File: src/rtl/control_unit_mc_if.sv
// Control-unit <-> decoder/datapath bundle: instruction inputs, memory handshake, strobes, status.
// No latency of its own; carries only wires.
// The memory side holds mem_ready low to stretch an access; the control unit waits on it.
interface control_unit_mc_if #(
  parameter int OPCODE_W = 4,
  parameter int CNT_W    = 16
);
  logic [OPCODE_W-1:0] opcode;
  logic                zero;
  logic                mem_ready;
  logic                pc_en;
  logic                jmp;
  logic                ir_ld;
  logic                reg_wr;
  logic                alu_en;
  logic                mem_rd;
  logic                mem_wr;
  logic [1:0]          sel;
  logic                halted;
  logic                illegal;
  logic                bus_err;
  logic [CNT_W-1:0]    instr_cnt;
  logic [3:0]          pstate;
  logic [3:0]          nstate;

  // Control unit side
  modport master (
    input  opcode, zero, mem_ready,
    output pc_en, jmp, ir_ld, reg_wr, alu_en, mem_rd, mem_wr, sel,
    output halted, illegal, bus_err, instr_cnt, pstate, nstate
  );

  // Decoder / datapath / memory side
  modport slave (
    output opcode, zero, mem_ready,
    input  pc_en, jmp, ir_ld, reg_wr, alu_en, mem_rd, mem_wr, sel,
    input  halted, illegal, bus_err, instr_cnt, pstate, nstate
  );
endinterface

File: src/rtl/control_unit_mc.sv
// Multicycle control FSM: fetch/decode/execute sequencing with memory wait, traps and retire count.
// Strobes decode from present state (ir_ld/pc_en also follow mem_ready); nstate is combinational.
// Stalls in FETCH/IMM/LD/ST while mem_ready=0; traps to TRAP after MAX_WAIT stalled cycles.
module control_unit_mc #(
  parameter int OPCODE_W = 4,
  parameter int CNT_W    = 16,
  parameter int MAX_WAIT = 8
) (
  input  logic             clk,
  input  logic             reset,
  control_unit_mc_if.master cu
);

  localparam int WAIT_W = (MAX_WAIT > 0) ? $clog2(MAX_WAIT + 1) : 1;

  typedef enum logic [3:0] {
    S_RST    = 4'd0,
    S_FETCH  = 4'd1,
    S_DECODE = 4'd2,
    S_IMM    = 4'd3,
    S_LD     = 4'd4,
    S_EXEC   = 4'd5,
    S_ALU_WB = 4'd6,
    S_ST     = 4'd7,
    S_BR     = 4'd8,
    S_WB     = 4'd10,
    S_PC_INC = 4'd11,
    S_HALT   = 4'd12,
    S_TRAP   = 4'd13
  } state_t;

  state_t             state;
  state_t             nxt;
  logic [WAIT_W-1:0]  wait_cnt;
  logic [1:0]         sel_wb;
  logic               halted_q;
  logic               illegal_q;
  logic               bus_err_q;
  logic [CNT_W-1:0]   instr_cnt_q;

  logic               is_wait;
  logic               timeout;
  logic               op_illegal;
  logic [3:0]         op_lo;

  assign op_lo      = cu.opcode[3:0];
  // Any set bit above the 4-bit opcode field, or the reserved code F, is illegal.
  assign op_illegal = ((cu.opcode >> 4) != '0) || (op_lo == 4'hF);
  assign is_wait    = (state == S_FETCH) || (state == S_IMM) || (state == S_LD) || (state == S_ST);
  // A ready arriving on the MAX_WAIT-th stalled cycle still completes the access.
  assign timeout    = (MAX_WAIT > 0) && (wait_cnt == WAIT_W'(MAX_WAIT)) && !cu.mem_ready;

  // Next-state selection; opcode/zero only matter in DECODE, mem_ready only in wait states.
  always_comb begin
    nxt = state;
    case (state)
      S_RST:    nxt = S_FETCH;
      S_FETCH, S_IMM, S_LD, S_ST: begin
        if (cu.mem_ready) begin
          case (state)
            S_FETCH: nxt = S_DECODE;
            S_IMM:   nxt = S_WB;
            S_LD:    nxt = S_WB;
            default: nxt = S_PC_INC;
          endcase
        end else if (timeout) begin
          nxt = S_TRAP;
        end
      end
      S_DECODE: begin
        if (op_illegal) begin
          nxt = S_TRAP;
        end else begin
          case (op_lo)
            4'h0:    nxt = S_PC_INC;
            4'h8:    nxt = S_BR;
            4'h9:    nxt = cu.zero ? S_BR : S_PC_INC;
            4'hA:    nxt = cu.zero ? S_PC_INC : S_BR;
            4'hB:    nxt = S_HALT;
            4'hC:    nxt = S_IMM;
            4'hD:    nxt = S_LD;
            4'hE:    nxt = S_ST;
            default: nxt = S_EXEC;
          endcase
        end
      end
      S_EXEC:   nxt = S_ALU_WB;
      S_ALU_WB: nxt = S_PC_INC;
      S_WB:     nxt = S_PC_INC;
      S_PC_INC: nxt = S_FETCH;
      S_BR:     nxt = S_FETCH;
      S_HALT:   nxt = S_HALT;
      S_TRAP:   nxt = S_TRAP;
      default:  nxt = S_RST;
    endcase
  end

  // State, wait counter, write-back select, sticky status and retire counter.
  always_ff @(posedge clk or negedge reset) begin
    if (!reset) begin
      state       <= S_RST;
      wait_cnt    <= '0;
      sel_wb      <= 2'b00;
      halted_q    <= 1'b0;
      illegal_q   <= 1'b0;
      bus_err_q   <= 1'b0;
      instr_cnt_q <= '0;
    end else begin
      state <= nxt;
      if (nxt != state) begin
        wait_cnt <= '0;
      end else if (is_wait && !cu.mem_ready && (wait_cnt != WAIT_W'(MAX_WAIT))) begin
        wait_cnt <= wait_cnt + 1'b1;
      end
      if ((nxt == S_WB) && (state != S_WB)) begin
        sel_wb <= (state == S_IMM) ? 2'b10 : 2'b01;
      end
      if (nxt == S_HALT) begin
        halted_q <= 1'b1;
      end
      if ((state == S_DECODE) && (nxt == S_TRAP)) begin
        illegal_q <= 1'b1;
      end
      if (is_wait && (nxt == S_TRAP)) begin
        bus_err_q <= 1'b1;
      end
      if ((state == S_PC_INC) || (state == S_BR)) begin
        instr_cnt_q <= instr_cnt_q + CNT_W'(1);
      end
    end
  end

  // Strobe decode from present state; ir_ld and the IMM pc_en follow mem_ready directly.
  always_comb begin
    cu.pc_en  = 1'b0;
    cu.jmp    = 1'b0;
    cu.ir_ld  = 1'b0;
    cu.reg_wr = 1'b0;
    cu.alu_en = 1'b0;
    cu.mem_rd = 1'b0;
    cu.mem_wr = 1'b0;
    cu.sel    = 2'b00;
    case (state)
      S_FETCH:  begin cu.mem_rd = 1'b1; cu.ir_ld = cu.mem_ready; end
      S_IMM:    begin cu.mem_rd = 1'b1; cu.pc_en = cu.mem_ready; end
      S_LD:     cu.mem_rd = 1'b1;
      S_ST:     cu.mem_wr = 1'b1;
      S_EXEC:   cu.alu_en = 1'b1;
      S_ALU_WB: cu.reg_wr = 1'b1;
      S_WB:     begin cu.reg_wr = 1'b1; cu.sel = sel_wb; end
      S_BR:     begin cu.pc_en = 1'b1; cu.jmp = 1'b1; end
      S_PC_INC: cu.pc_en = 1'b1;
      default:  ;
    endcase
  end

  assign cu.pstate    = state;
  // While reset is held every output, next-state included, reads as zero.
  assign cu.nstate    = reset ? nxt : S_RST;
  assign cu.halted    = halted_q;
  assign cu.illegal   = illegal_q;
  assign cu.bus_err   = bus_err_q;
  assign cu.instr_cnt = instr_cnt_q;

endmodule

File: src/flat_wrapper.sv
// flat-port wrapper written by rule: the top's interface ports become plain ports
module control_unit_mc_flat 
#(
  parameter int OPCODE_W = 4,
  parameter int CNT_W    = 16,
  parameter int MAX_WAIT = 8
)
  (clk, reset, cu_opcode, cu_zero, cu_mem_ready, cu_pc_en, cu_jmp, cu_ir_ld, cu_reg_wr, cu_alu_en, cu_mem_rd, cu_mem_wr, cu_sel, cu_halted, cu_illegal, cu_bus_err, cu_instr_cnt, cu_pstate, cu_nstate);
  control_unit_mc_if #(.OPCODE_W(OPCODE_W), .CNT_W(CNT_W)) cu_i ();
  input  logic clk;
  input  logic reset;
  input wire logic [$bits(cu_i.opcode)-1:0] cu_opcode;
  input wire logic [$bits(cu_i.zero)-1:0] cu_zero;
  input wire logic [$bits(cu_i.mem_ready)-1:0] cu_mem_ready;
  output wire logic [$bits(cu_i.pc_en)-1:0] cu_pc_en;
  output wire logic [$bits(cu_i.jmp)-1:0] cu_jmp;
  output wire logic [$bits(cu_i.ir_ld)-1:0] cu_ir_ld;
  output wire logic [$bits(cu_i.reg_wr)-1:0] cu_reg_wr;
  output wire logic [$bits(cu_i.alu_en)-1:0] cu_alu_en;
  output wire logic [$bits(cu_i.mem_rd)-1:0] cu_mem_rd;
  output wire logic [$bits(cu_i.mem_wr)-1:0] cu_mem_wr;
  output wire logic [$bits(cu_i.sel)-1:0] cu_sel;
  output wire logic [$bits(cu_i.halted)-1:0] cu_halted;
  output wire logic [$bits(cu_i.illegal)-1:0] cu_illegal;
  output wire logic [$bits(cu_i.bus_err)-1:0] cu_bus_err;
  output wire logic [$bits(cu_i.instr_cnt)-1:0] cu_instr_cnt;
  output wire logic [$bits(cu_i.pstate)-1:0] cu_pstate;
  output wire logic [$bits(cu_i.nstate)-1:0] cu_nstate;
  assign cu_i.opcode = cu_opcode;
  assign cu_i.zero = cu_zero;
  assign cu_i.mem_ready = cu_mem_ready;
  assign cu_pc_en = cu_i.pc_en;
  assign cu_jmp = cu_i.jmp;
  assign cu_ir_ld = cu_i.ir_ld;
  assign cu_reg_wr = cu_i.reg_wr;
  assign cu_alu_en = cu_i.alu_en;
  assign cu_mem_rd = cu_i.mem_rd;
  assign cu_mem_wr = cu_i.mem_wr;
  assign cu_sel = cu_i.sel;
  assign cu_halted = cu_i.halted;
  assign cu_illegal = cu_i.illegal;
  assign cu_bus_err = cu_i.bus_err;
  assign cu_instr_cnt = cu_i.instr_cnt;
  assign cu_pstate = cu_i.pstate;
  assign cu_nstate = cu_i.nstate;
  control_unit_mc #(.OPCODE_W(OPCODE_W), .CNT_W(CNT_W), .MAX_WAIT(MAX_WAIT)) u_core (.clk(clk), .reset(reset), .cu(cu_i));
endmodule
File: config.mk
export PLATFORM = asap7
export DESIGN_NAME = control_unit_mc_flat
export DESIGN_NICKNAME = d
export VERILOG_FILES = /design/src/rtl/control_unit_mc_if.sv /design/src/rtl/control_unit_mc.sv /design/src/flat_wrapper.sv
export SDC_FILE = /design/constraint.sdc
export NUM_CORES = 1
export LEC_CHECK = 0
export BUFFER_PORTS_ARGS = -buffer_cell BUFx2_ASAP7_75t_R
export CAP_MARGIN = 10
export CORE_AREA = 1 1 8.7 8.9
export CORNER = TC
export DETAILED_ROUTE_END_ITERATION = 10
export DIE_AREA = 0 0 9.7 9.9
export GPL_ROUTABILITY_DRIVEN = 0
export GPL_TIMING_DRIVEN = 0
export PLACE_DENSITY = 0.68
export SYNTH_ARGS = -nofsm -noshare
export SYNTH_HDL_FRONTEND = slang
export SYNTH_SLANG_ARGS = --single-unit
File: constraint.sdc
# times in ps, capacitances in fF
create_clock -name clk -period 870 [get_ports clk]
set_input_delay 174 -clock clk [delete_from_list [all_inputs] [get_ports clk]]
set_output_delay 174 -clock clk [all_outputs]
set_load 2 [all_outputs]
File: asap7_excerpts/config.mk
# Some lines of asap7/config.mk
# The design's config.mk overrides what is set with ?=.
export DONT_USE_CELLS          = *x1p*_ASAP7* *xp*_ASAP7*
export DONT_USE_CELLS          += SDF* ICG*
export IO_PLACER_H             ?= M4
export IO_PLACER_V             ?= M5
export PLACE_DENSITY ?= 0.60
export MIN_ROUTING_LAYER       ?= M2
export MIN_CLK_ROUTING_LAYER   ?= M4
export MAX_ROUTING_LAYER       ?= M7
File: asap7_excerpts/tech.lef
# Some lines of asap7/lef/asap7_tech_1x_201209.lef
LAYER M1
  TYPE ROUTING ;
  DIRECTION VERTICAL ;
  PITCH 0.036 ;
  WIDTH 0.018 ;
END M1
LAYER M2
  TYPE ROUTING ;
  DIRECTION HORIZONTAL ;
  WIDTH 0.018 ;
  PITCH 0.045 0.036 ;
END M2
LAYER M3
  TYPE ROUTING ;
  DIRECTION VERTICAL ;
  PITCH 0.036 ;
  WIDTH 0.018 ;
END M3
LAYER M4
  TYPE ROUTING ;
  DIRECTION HORIZONTAL ;
  PITCH 0.048 ;
  WIDTH 0.024 ;
END M4
LAYER M5
  TYPE ROUTING ;
  DIRECTION VERTICAL ;
  PITCH 0.048 ;
  WIDTH 0.024 ;
END M5
LAYER M6
  TYPE ROUTING ;
  DIRECTION HORIZONTAL ;
  PITCH 0.064 ;
  WIDTH 0.032 ;
END M6
LAYER M7
  TYPE ROUTING ;
  DIRECTION VERTICAL ;
  PITCH 0.064 ;
  WIDTH 0.032 ;
  TYPE ROUTING ;
  DIRECTION VERTICAL ;
END M7
# Some lines of asap7/lef/asap7sc7p5t_28_R_1x_220121a.lef
SITE asap7sc7p5t
  CLASS CORE ;
  SIZE 0.054 BY 0.270 ;
END asap7sc7p5t
File: asap7_excerpts/setRC.tcl
# Some lines of asap7/setRC.tcl
# Resistance in kohm and capacitance in fF, per um of wire. Final timing uses extracted values instead.
set_layer_rc -layer M2 -resistance 4.62311E-02 -capacitance 1.84542E-01
set_layer_rc -layer M3 -resistance 3.63251E-02 -capacitance 1.53955E-01
set_layer_rc -layer M4 -resistance 2.03083E-02 -capacitance 1.89434E-01
set_layer_rc -layer M5 -resistance 1.93005E-02 -capacitance 1.71593E-01
set_layer_rc -layer M6 -resistance 1.18619E-02 -capacitance 1.76146E-01
set_layer_rc -layer M7 -resistance 1.25311E-02 -capacitance 1.47030E-01
set_wire_rc -signal -resistance 3.23151E-02 -capacitance 1.73323E-01
set_wire_rc -clock -resistance 5.13971E-02 -capacitance 1.44549E-01
File: asap7_excerpts/cells.lib
/* Excerpt of the cell library that the flow read, with its values unchanged. It holds, for a
   selection of cell families, the type with the most total area after synthesis of run 1. It also
   covers part of the worst setup path after synthesis of run 1. Delay tables are given for some
   arcs of that path. Further tables are examples, with their first few index points only. Units and
   nominal conditions, the same in each file, are given once. Everything else is left out. */
/* asap7/lib/NLDM/asap7sc7p5t_INVBUF_RVT_TT_nldm_220122.lib.gz */
library (asap7sc7p5t_INVBUF_RVT_TT_nldm_211120) {
  delay_model : table_lookup;
  capacitive_load_unit (1,ff);
  leakage_power_unit : "1pW";
  time_unit : "1ps";
  voltage_unit : "1V";
  nom_temperature : 25;
  nom_voltage : 0.7;
  operating_conditions (PVT_0P7V_25C) {
    process : 1;
    temperature : 25;
    voltage : 0.7;
  }
  cell (INVx1_ASAP7_75t_R) {
    area : 0.04374;
    leakage_power () {
      value : 51.1588;
    }
    pin (Y) {
      direction : output;
      function : "!A";
    }
    pin (A) {
      direction : input;
      capacitance : 0.619928;
      rise_capacitance : 0.619928;
      fall_capacitance : 0.619647;
    }
  }
}
/* asap7/lib/NLDM/asap7sc7p5t_OA_RVT_TT_nldm_211120.lib.gz */
library (asap7sc7p5t_OA_RVT_TT_nldm_211120) {
  lu_table_template (delay_template_7x7_x1) {
    variable_1 : input_net_transition;
    variable_2 : total_output_net_capacitance;
  }
  cell (OA21x2_ASAP7_75t_R) {
    area : 0.10206;
    pin (Y) {
      direction : output;
      function : "(A1 * B) + (A2 * B)";
      timing () {
        related_pin : "A2";
        timing_sense : positive_unate;
        timing_type : combinational;
        cell_fall (delay_template_7x7_x1) {
          index_1 ("5, 10, 20, 40, 80, 160, 320");
          index_2 ("1.44, 2.88, 5.76, 11.52, 23.04, 46.08, 92.16");
          values ( \
            "23.7496, 27.2029, 32.9431, 43.0255, 62.0723, 99.6304, 174.522", \
            "25.1128, 28.5773, 34.3032, 44.415, 63.4473, 101.005, 175.893", \
            "28.2634, 31.7266, 37.4671, 47.5623, 66.6215, 104.268, 179.098", \
            "34.282, 37.7652, 43.53, 53.5663, 72.6427, 110.264, 185.039", \
            "42.9291, 46.6267, 52.5942, 62.9456, 82.053, 119.585, 194.456", \
            "55.0393, 59.0121, 65.3016, 75.7632, 95.0174, 132.842, 207.39", \
            "71.4792, 75.9554, 82.7653, 93.5677, 112.82, 150.28, 225.441" \
          );
        }
      }
    }
    pin (A1) {
      direction : input;
      capacitance : 0.554684;
      rise_capacitance : 0.547145;
      fall_capacitance : 0.554684;
    }
    pin (A2) {
      direction : input;
      capacitance : 0.584891;
      rise_capacitance : 0.583924;
      fall_capacitance : 0.584891;
    }
    pin (B) {
      direction : input;
      capacitance : 0.572654;
      rise_capacitance : 0.572654;
      fall_capacitance : 0.565111;
    }
  }
}
/* asap7/lib/NLDM/asap7sc7p5t_SEQ_RVT_TT_nldm_220123.lib */
library (asap7sc7p5t_SEQ_RVT_TT_nldm_220123) {
  power_lut_template (passive_power_template_7x1) {
    variable_1 : input_transition_time;
  }
  cell (DFFASRHQNx1_ASAP7_75t_R) {
    area : 0.37908;
    leakage_power () {
      value : 288.555;
    }
    pin (QN) {
      direction : output;
      function : "IQN";
    }
    pin (CLK) {
      direction : input;
      capacitance : 0.462899;
      rise_capacitance : 0.462899;
      fall_capacitance : 0.461096;
      internal_power () {
        when : "(!D * !RESETN * !SETN * !QN)";
        rise_power (passive_power_template_7x1) {
          index_1 ("5, 10");
          values ( \
            "0.267014, 0.264108" \
          );
        }
      }
    }
    pin (D) {
      direction : input;
      capacitance : 0.561679;
      rise_capacitance : 0.561679;
      fall_capacitance : 0.558755;
    }
    pin (RESETN) {
      direction : input;
      capacitance : 0.73979;
      rise_capacitance : 0.73979;
      fall_capacitance : 0.737324;
    }
    pin (SETN) {
      direction : input;
      capacitance : 1.07945;
      rise_capacitance : 1.07724;
      fall_capacitance : 1.07945;
    }
    ff (IQN,IQNN) {
      clear : "!SETN";
      clocked_on : "CLK";
      next_state : "!D";
      preset : "!RESETN";
    }
  }
}
/* asap7/lib/NLDM/asap7sc7p5t_SIMPLE_RVT_TT_nldm_211120.lib.gz */
library (asap7sc7p5t_SIMPLE_RVT_TT_nldm_211120) {
  lu_table_template (delay_template_7x7_x1) {
    variable_1 : input_net_transition;
    variable_2 : total_output_net_capacitance;
  }
  power_lut_template (power_template_7x7_x1) {
    variable_1 : input_transition_time;
    variable_2 : total_output_net_capacitance;
  }
  cell (AND3x1_ASAP7_75t_R) {
    area : 0.08748;
    pin (Y) {
      direction : output;
      function : "(A * B * C)";
      timing () {
        related_pin : "A";
        timing_sense : positive_unate;
        timing_type : combinational;
        cell_fall (delay_template_7x7_x1) {
          index_1 ("5, 10, 20, 40, 80, 160, 320");
          index_2 ("0.72, 1.44, 2.88, 5.76, 11.52, 23.04, 46.08");
          values ( \
            "13.8112, 16.4635, 21.3228, 30.7402, 49.4313, 86.7502, 161.356", \
            "15.6351, 18.288, 23.1611, 32.5894, 51.2921, 88.6078, 163.219", \
            "18.9512, 21.6271, 26.5199, 35.9318, 54.6413, 91.9571, 166.57", \
            "23.537, 26.3348, 31.3535, 40.8428, 59.5461, 96.8448, 171.485", \
            "29.7724, 32.7589, 37.8929, 47.4787, 66.1869, 103.551, 178.252", \
            "37.9195, 41.2183, 46.6015, 56.2347, 74.942, 112.38, 187.077", \
            "48.4817, 52.2812, 58.1497, 68.1006, 86.8403, 124.176, 199.018" \
          );
        }
      }
    }
    pin (A) {
      direction : input;
      capacitance : 0.589755;
      rise_capacitance : 0.589102;
      fall_capacitance : 0.589755;
    }
    pin (B) {
      direction : input;
      capacitance : 0.553015;
      rise_capacitance : 0.553015;
      fall_capacitance : 0.541101;
    }
    pin (C) {
      direction : input;
      capacitance : 0.55229;
      rise_capacitance : 0.55229;
      fall_capacitance : 0.539277;
    }
  }
  cell (OR3x1_ASAP7_75t_R) {
    area : 0.08748;
    leakage_power () {
      value : 98.7865;
    }
    pin (Y) {
      direction : output;
      function : "(A) + (B) + (C)";
    }
    pin (A) {
      direction : input;
      capacitance : 0.591509;
      rise_capacitance : 0.591509;
      fall_capacitance : 0.589412;
    }
    pin (B) {
      direction : input;
      capacitance : 0.553062;
      rise_capacitance : 0.541743;
      fall_capacitance : 0.553062;
    }
    pin (C) {
      direction : input;
      capacitance : 0.553348;
      rise_capacitance : 0.540973;
      fall_capacitance : 0.553348;
    }
  }
  cell (XNOR2x2_ASAP7_75t_R) {
    area : 0.16038;
    leakage_power () {
      value : 236.537;
    }
    pin (Y) {
      direction : output;
      function : "(A * B) + (!A * !B)";
      internal_power () {
        related_pin : "B";
        when : "!A";
        rise_power (power_template_7x7_x1) {
          index_1 ("5, 10");
          index_2 ("1.44, 2.88, 5.76");
          values ( \
            "0.489691, 0.497529, 0.505231", \
            "0.485732, 0.493245, 0.500665" \
          );
        }
      }
    }
    pin (A) {
      direction : input;
      capacitance : 0.972655;
      rise_capacitance : 0.968393;
      fall_capacitance : 0.972655;
    }
    pin (B) {
      direction : input;
      capacitance : 0.940348;
      rise_capacitance : 0.940348;
      fall_capacitance : 0.83577;
    }
  }
}
Use of the excerpt's cells after synthesis of run 1
{"cell_type": "DFFASRHQNx1", "count": 29, "area_um2": 10.993}
{"cell_type": "XNOR2x2", "count": 16, "area_um2": 2.566}
{"cell_type": "OR3x1", "count": 18, "area_um2": 1.575}
{"cell_type": "INVx1", "count": 34, "area_um2": 1.487}
{"cell_type": "AND3x1", "count": 7, "area_um2": 0.612}
{"cell_type": "OA21x2", "count": 3, "area_um2": 0.306}
{"cell_type": "other types (20)", "count": 83, "area_um2": 8.354}
{"cell_type": "total", "count": 190, "area_um2": 25.894}

Cell delays on the worst setup path before layout of run 1
No wires, ideal clock.
{"block": "synth_launch", "path_type": "input port to output port", "port_arrival_ps": 174.0}
{"cell_type": "BUFx2", "arc": "A->Y", "edge_in_out": "fall->fall", "input_transition_ps": 0.0, "output_load_fF": 5.30, "cell_delay_ps": 24.2, "t_out_ps": 198.2}
{"cell_type": "OR2x2", "arc": "A->Y", "edge_in_out": "fall->fall", "input_transition_ps": 22.1, "output_load_fF": 0.57, "cell_delay_ps": 25.7, "t_out_ps": 223.9}
{"cell_type": "OA21x2", "arc": "B->Y", "edge_in_out": "fall->fall", "input_transition_ps": 8.4, "output_load_fF": 0.54, "cell_delay_ps": 16.3, "t_out_ps": 240.2}
{"cell_type": "OA33x2", "arc": "A3->Y", "edge_in_out": "fall->fall", "input_transition_ps": 8.3, "output_load_fF": 0.58, "cell_delay_ps": 37.8, "t_out_ps": 278.0}
{"cell_type": "OA21x2", "arc": "A2->Y", "edge_in_out": "fall->fall", "input_transition_ps": 13.8, "output_load_fF": 1.54, "cell_delay_ps": 26.6, "t_out_ps": 304.6}
{"cell_type": "AND3x1", "arc": "A->Y", "edge_in_out": "fall->fall", "input_transition_ps": 12.0, "output_load_fF": 3.10, "cell_delay_ps": 24.5, "t_out_ps": 329.1}
{"cell_type": "INVx1", "arc": "A->Y", "edge_in_out": "fall->rise", "input_transition_ps": 23.6, "output_load_fF": 1.09, "cell_delay_ps": 14.3, "t_out_ps": 343.4}
{"cell_type": "AND2x2", "arc": "B->Y", "edge_in_out": "rise->rise", "input_transition_ps": 16.2, "output_load_fF": 2.00, "cell_delay_ps": 24.3, "t_out_ps": 367.8}
{"block": "synth_capture", "arrival_ps": 367.8, "t_required_ps": 696.0, "slack_ps": 328.2}

==> results.toml, run 1 <==
[floorplan]
start_util_pct = 44.7
die_area_um2 = 96.0
ioPinCount = 44
coreArea_um2 = 58.0
die_h_um = 9.90
std_cell_rows = 28
die_x_um = 9.70

[sta]
post-route-period-util_pct = 65.9
tns_ps = 0
rsz0062_at_grt = "no"
hold_ws_ps = 53.9
finalMaxSlewViolations = 0
clock_skew_ps = 4.03
max_freq_mhz = 1740
setup_viol = 0
tightest_slew_ps = 141
period_minus_slack_ps = 573
maxSlewHeadroom_pct = 55.8
timing.final.hold_violations = 0

[clocking]
clockBufferDepth = 2
cts_resized = 0
cts_made_buffers = 5
root_buffer = "BUFx2"
cts_htree_levels = 2
cts_hold_buf = 0
cts_tree = "built"
clk_pin_slew_ps = 28
clkLatencyLatePin_ps = 50
cts_setup_buffers = 0
clock_sinks = 29

[power]
peakVddDrop_uv = 1470
p_per_area_nw_per_um2 = 5470
p_leak_nw = 23.9

[detailed_routing]
viasPerCell = 5.82
ant_nets = 0
wl_per_cell_um = 1.50
initialDrtViolationCount = 45
vias = 1881
drc = 0
wl_um = 484
drt_first_pass_iters = 4

[outcome]
status = "finished, final reports clean"

[synth]
ys_seq_elements = 29
synthArstFlopShare_pct = 100
synth_warnings = 1
synth_cell_types = 26
synth.area.top_cells = "DFFASRHQNx1, XNOR2x2, OR3x1, INVx1, OAI21x1"
syn-cell-area_um2 = 25.9
synth-seq-area-share_pct = 42.5
synth_most_common_cell = "INVx1"
synth_cells = 190
syn_area_per_cell_um2 = 0.136
synth_ff_type = "DFFASRHQNx1"
yosys-top-cells-count = "INVx1, DFFASRHQNx1, OR3x1"
synth_top_area_cell = "DFFASRHQNx1"
synth_top_area_share_pct = 42.5

[worst_setup_path]
arrival_ps = 399
rrSetupSlack_ps = 461
crit_path_start_kind = "input port"
critPathRequiredTime_ps = 696
rr_endpoint = "u_core.cu.instr_cnt[15]"
worstPathMaxFanout = 8
regToRegStartpoint = "u_core.cu.pstate[1]"
end_kind = "output port"
rr_worst_depth = 7
crit_type = "input port to output port"

[min_path]
whs_path_depth = 1
hp-class = "register to register"
hold_path_end = "u_core.cu.bus_err"
min_from = "u_core.cu.bus_err"

[layout]
syn_to_final_growth_pct = 25.3
n_antenna_cell = 0
seq_area_um2 = 11.0
design_area_um2 = 32.5
drive_above_1_share_pct = 35.2
multiInputGateArea_um2 = 12.8
nNetsFinal = 275
nFillCells = 351
final_util_pct = 56.0

[placement]
portBuffers = 42
placed_area_um2 = 31.8
hpwlAfterDp_um = 374

[global_route]
grt_max_degree = 34
grt_pass1_vias = 1849
grt_pass1_wl_um = 823
groute.usage.overall_pct = 6.52
overflow = 0

[run]
drv_cap = 0
-- where the power goes --
| group | leakage [nW] | switching (mW) | internal (mW) | total (mW) |
|---|---|---|---|---|
| logic | 18.6 | 0.0566 | 0.0483 | 0.105 |
| registers | 4.57 | 0.00653 | 0.0412 | 0.0477 |
| clock network | 0.725 | 0.0138 | 0.0111 | 0.0249 |
| total | 23.9 | 0.0769 | 0.101 | 0.178 |
-- metal layers --
layer / global-route usage, % / wire [µm] / up-vias
M3: 12.4 / 230 / 110
M5: 2.59 / 23 / 0
M2: 14.3 / 186 / 1003
M1: - / - / 739
M4: 2.77 / 44 / 29
M6: 0 / 0 / 0
M7: 0 / 0 / -
-- worst max-delay path, cell delays in order --
cell and delay [ps]:
BUFx2 25, OR2x2 27, OA21x2 17, OA33x2 39, OA21x2 28, AND3x1 28
INVx1 17, AND2x2 22, BUFx2 21
-- kinds of logic (layout without fill, tap and decap cells) --
| logic type | count (synthesis) | count (layout) | share of synthesized area, % |
|---|---|---|---|
| compound gates | 33 | 33 | 14.1 |
| other cells | 1 | 29 | 0.169 |
| xor+xnor | 20 | 20 | 12.5 |
| buf+inv | 41 | 90 | 7.77 |
| flops | 29 | 29 | 42.5 |
| simple gates | 66 | 66 | 23.0 |
-- how the worst max path moves through the flow --
stage / cells past startpoint / slack (ps) / to / startpoint
3_3_place_gp: 9 / 297 / cu_nstate[0] / cu_opcode[0]
2_1_floorplan: 8 / 328 / cu_nstate[0] / cu_opcode[0]
4_1_cts: 9 / 296 / cu_nstate[0] / cu_opcode[0]
6_report: 9 / 297 / cu_nstate[0] / cu_opcode[0]
3_5_place_dp: 9 / 297 / cu_nstate[0] / cu_opcode[0]
5_1_grt: 9 / 287 / cu_nstate[0] / cu_opcode[0]
-- final cells by class --
type	count	area share [%]
well taps	56	5.03
flip-flops and latches	29	33.9
clock buffers	6	1.75
clock inverters	1	0.225
inverters	34	4.58
repair buffers	42	9.43
plain buffers	7	1.62
multi-input cells	119	39.6
tie cells	29	3.91
-- registers in the layout, summed over array words and instances (netlist names) --
name / count
u_core.cu.pstate: 4
u_core.sel_wb: 2
u_core.cu.bus_err: 1
u_core.cu.illegal: 1
u_core.cu.instr_cnt: 16
u_core.wait_cnt: 4
u_core.cu.halted: 1
-- per-stage QoR --
step | instances | setup slack (ps) | total power [mW]
after global placement | 316 | 297 | 0.153
final | 323 | 297 | 0.178
after global routing | 323 | 287 | 0.185
after CTS | 323 | 296 | 0.179
after detailed placement | 316 | 297 | 0.154
after floorplan | 218 | 328 | 0.131
-- layout by cell type, fill, tap and decap left out, drive strengths merged --
cell type	count
AOI211	1
BUF	55
TIEHI	29
AND4	4
AND5	1
AND2	11
OR4	4
AO21	10
AOI21	5
AO32	2
XOR2	2
OA33	1
NOR2	5
OAI21	10
OA21	3
OR3	18
INV	35
NAND2	11
OA222	1
OR5	1
XNOR2	18
DFFASRHQN	29
AND3	7
OR2	4
(Power assumes the default switching activity.)
==> run 2, diff against run 1 <==
--- a/config.mk
+++ b/config.mk
@@ -13,7 +13,7 @@
 export DIE_AREA = 0 0 9.7 9.9
 export GPL_ROUTABILITY_DRIVEN = 0
 export GPL_TIMING_DRIVEN = 0
-export PLACE_DENSITY = 0.68
+export PLACE_DENSITY = 0.71
 export SYNTH_ARGS = -nofsm -noshare
 export SYNTH_HDL_FRONTEND = slang
 export SYNTH_SLANG_ARGS = --single-unit
==> constraint.sdc (replaced) <==
# times in ps, capacitances in fF
create_clock -name clk -period 514 [get_ports clk]
set_input_delay 102.8 -clock clk [delete_from_list [all_inputs] [get_ports clk]]
set_output_delay 102.8 -clock clk [all_outputs]
set_load 2 [all_outputs]
==> run 2 against run 1 <==
  * Non-clock buffer count unchanged
  * Cell area up 0.63%
  * Clock skew up 0.53 ps
  * Worst hold slack better by 0.17 ps
  * Die area unchanged
  * Critical path depth unchanged
  * Register-to-register slack worse by 350 ps
  * First-iteration DRC count down 4.4%
  * Core utilization up 0.35 points
  * Critical endpoint unchanged
  * Highest routed layer unchanged
==> results.toml, run 2 (same netlist as run 1, synthesis figures left out) <==
[detailed_routing]
top_layer = "M5"
ant_nets = 0
wl_um = 481
wl_per_cell_um = 1.48
initialDrtViolationCount = 43
routed-wl-m4_um = 36
wl_m3_um = 236
m2_length_um = 177
viasPerCell = 5.89
drt_first_pass_iters = 4
drc = 0
vias = 1909

[placement]
portBuffers = 42
place_inst = 316
placed_area_um2 = 31.8
hpwlAfterDp_um = 378

[power]
p_per_area_nw_per_um2 = 9470
peakVddDrop_uv = 2700
power_uw = 309
p_leak_nw = 24.2

[floorplan]
die_area_um2 = 96.0
coreArea_um2 = 58.0
die_h_um = 9.90
ioPinCount = 44
die_x_um = 9.70
start_util_pct = 44.7
std_cell_rows = 28

[clocking]
root_buffer = "BUFx2"
cts_resized = 0
cts_hold_buf = 0
cts_setup_buffers = 0
cts_made_buffers = 5
clock_sinks = 29
cts_htree_levels = 2
clk_pin_slew_ps = 29
clockBufferDepth = 2
cts_tree = "built"
clkLatencyLatePin_ps = 50

[sta]
clock_skew_ps = 4.55
period_minus_slack_ps = 486
tightest_slew_ps = 136
setup_viol = 0
post-route-period-util_pct = 94.5
rsz0062_at_grt = "no"
timing.final.hold_violations = 0
max_freq_mhz = 2060
finalMaxSlewViolations = 0
tns_ps = 0
maxSlewHeadroom_pct = 57.4

[worst_setup_path]
crit_path_start_kind = "register"
end_kind = "output port"
arrival_ps = 383
worstPathMaxFanout = 10
critPathRequiredTime_ps = 411
crit_type = "register to output port"

[global_route]
grt_max_degree = 34
groute.usage.overall_pct = 6.40
grt_pass1_wl_um = 799
grt_pass1_vias = 1829
overflow = 0

[outcome]
status = "finished, final reports clean"

[layout]
multiInputGateArea_um2 = 12.8
n_antenna_cell = 0
final_cell_mix = "BUFx2, INVx1, DFFASRHQNx1, TIEHIx1, OR3x1"
syn_to_final_growth_pct = 26.1
fin_cells = 324
layout_commonest_cell = "BUFx2"
nNetsFinal = 275
seq_area_um2 = 11.0
final_util_pct = 56.3
nFillCells = 366
design_area_um2 = 32.7
largest_reg_flops = 16
drive_above_1_share_pct = 35.4

[min_path]
hp-class = "register to register"

[run]
drv_cap = 0
## run 2: final timing paths
| check | startpoint | endpoint | slack, ps | cells past startpoint |
|---|---|---|---|---|
| setup / recovery | u_core.cu.pstate[0] | cu_nstate[0] | 28 | 9 |
| hold / removal | u_core.cu.illegal | u_core.cu.illegal | 54 | 1 |
| setup reg to reg | u_core.cu.pstate[1] | u_core.cu.instr_cnt[15] | 107 | 7 |
| hold reg to reg | u_core.cu.illegal | u_core.cu.illegal | 54 | 1 |
| max in group asynchronous | reset | u_core.cu.illegal | 409 | 1 |
| min in group asynchronous | reset | u_core.cu.pstate[1] | 71 | 1 |
## run 2: through the flow
stage	hold slack, ps	setup slack, ps
after global routing	57.7	13.3
after detailed placement	56.0	80.2
after CTS	54.9	30.4
final	54.0	28.1
after global placement	55.6	83.6
after floorplan	53.6	115
## run 2: per-layer routing
metal  vias to the layer above  track usage [%]
M7                           -                0
M4                          34             2.03
M1                         740                -
M5                           0             3.25
M6                           0                0
M3                         108             12.5
M2                        1027             13.7
## run 2: final cells by class
cell class | instances | share of cell area [%]
Multi-Input combinational cell | 119 | 39.3
Tie cell | 29 | 3.88
Tap cell | 56 | 5.00
Buffer | 7 | 1.61
Sequential cell | 29 | 33.7
Clock buffer | 8 | 2.59
Inverter | 34 | 4.55
Timing Repair Buffer | 42 | 9.38
## run 2: power breakdown
group / switching, mW / internal, mW / total [mW]
Combinational: 0.0959 / 0.0818 / 0.178
Clock: 0.0230 / 0.0280 / 0.0510
Sequential: 0.0108 / 0.0697 / 0.0805
## run 2: critical path: stages (launching register included)
cell,delay (ps)
DFFASRHQNx1,64
BUFx2,39
INVx1,30
NAND2x1,36
OR3x1,30
AO32x1,27
AND3x1,42
INVx1,19
AND2x2,23
BUFx2,22
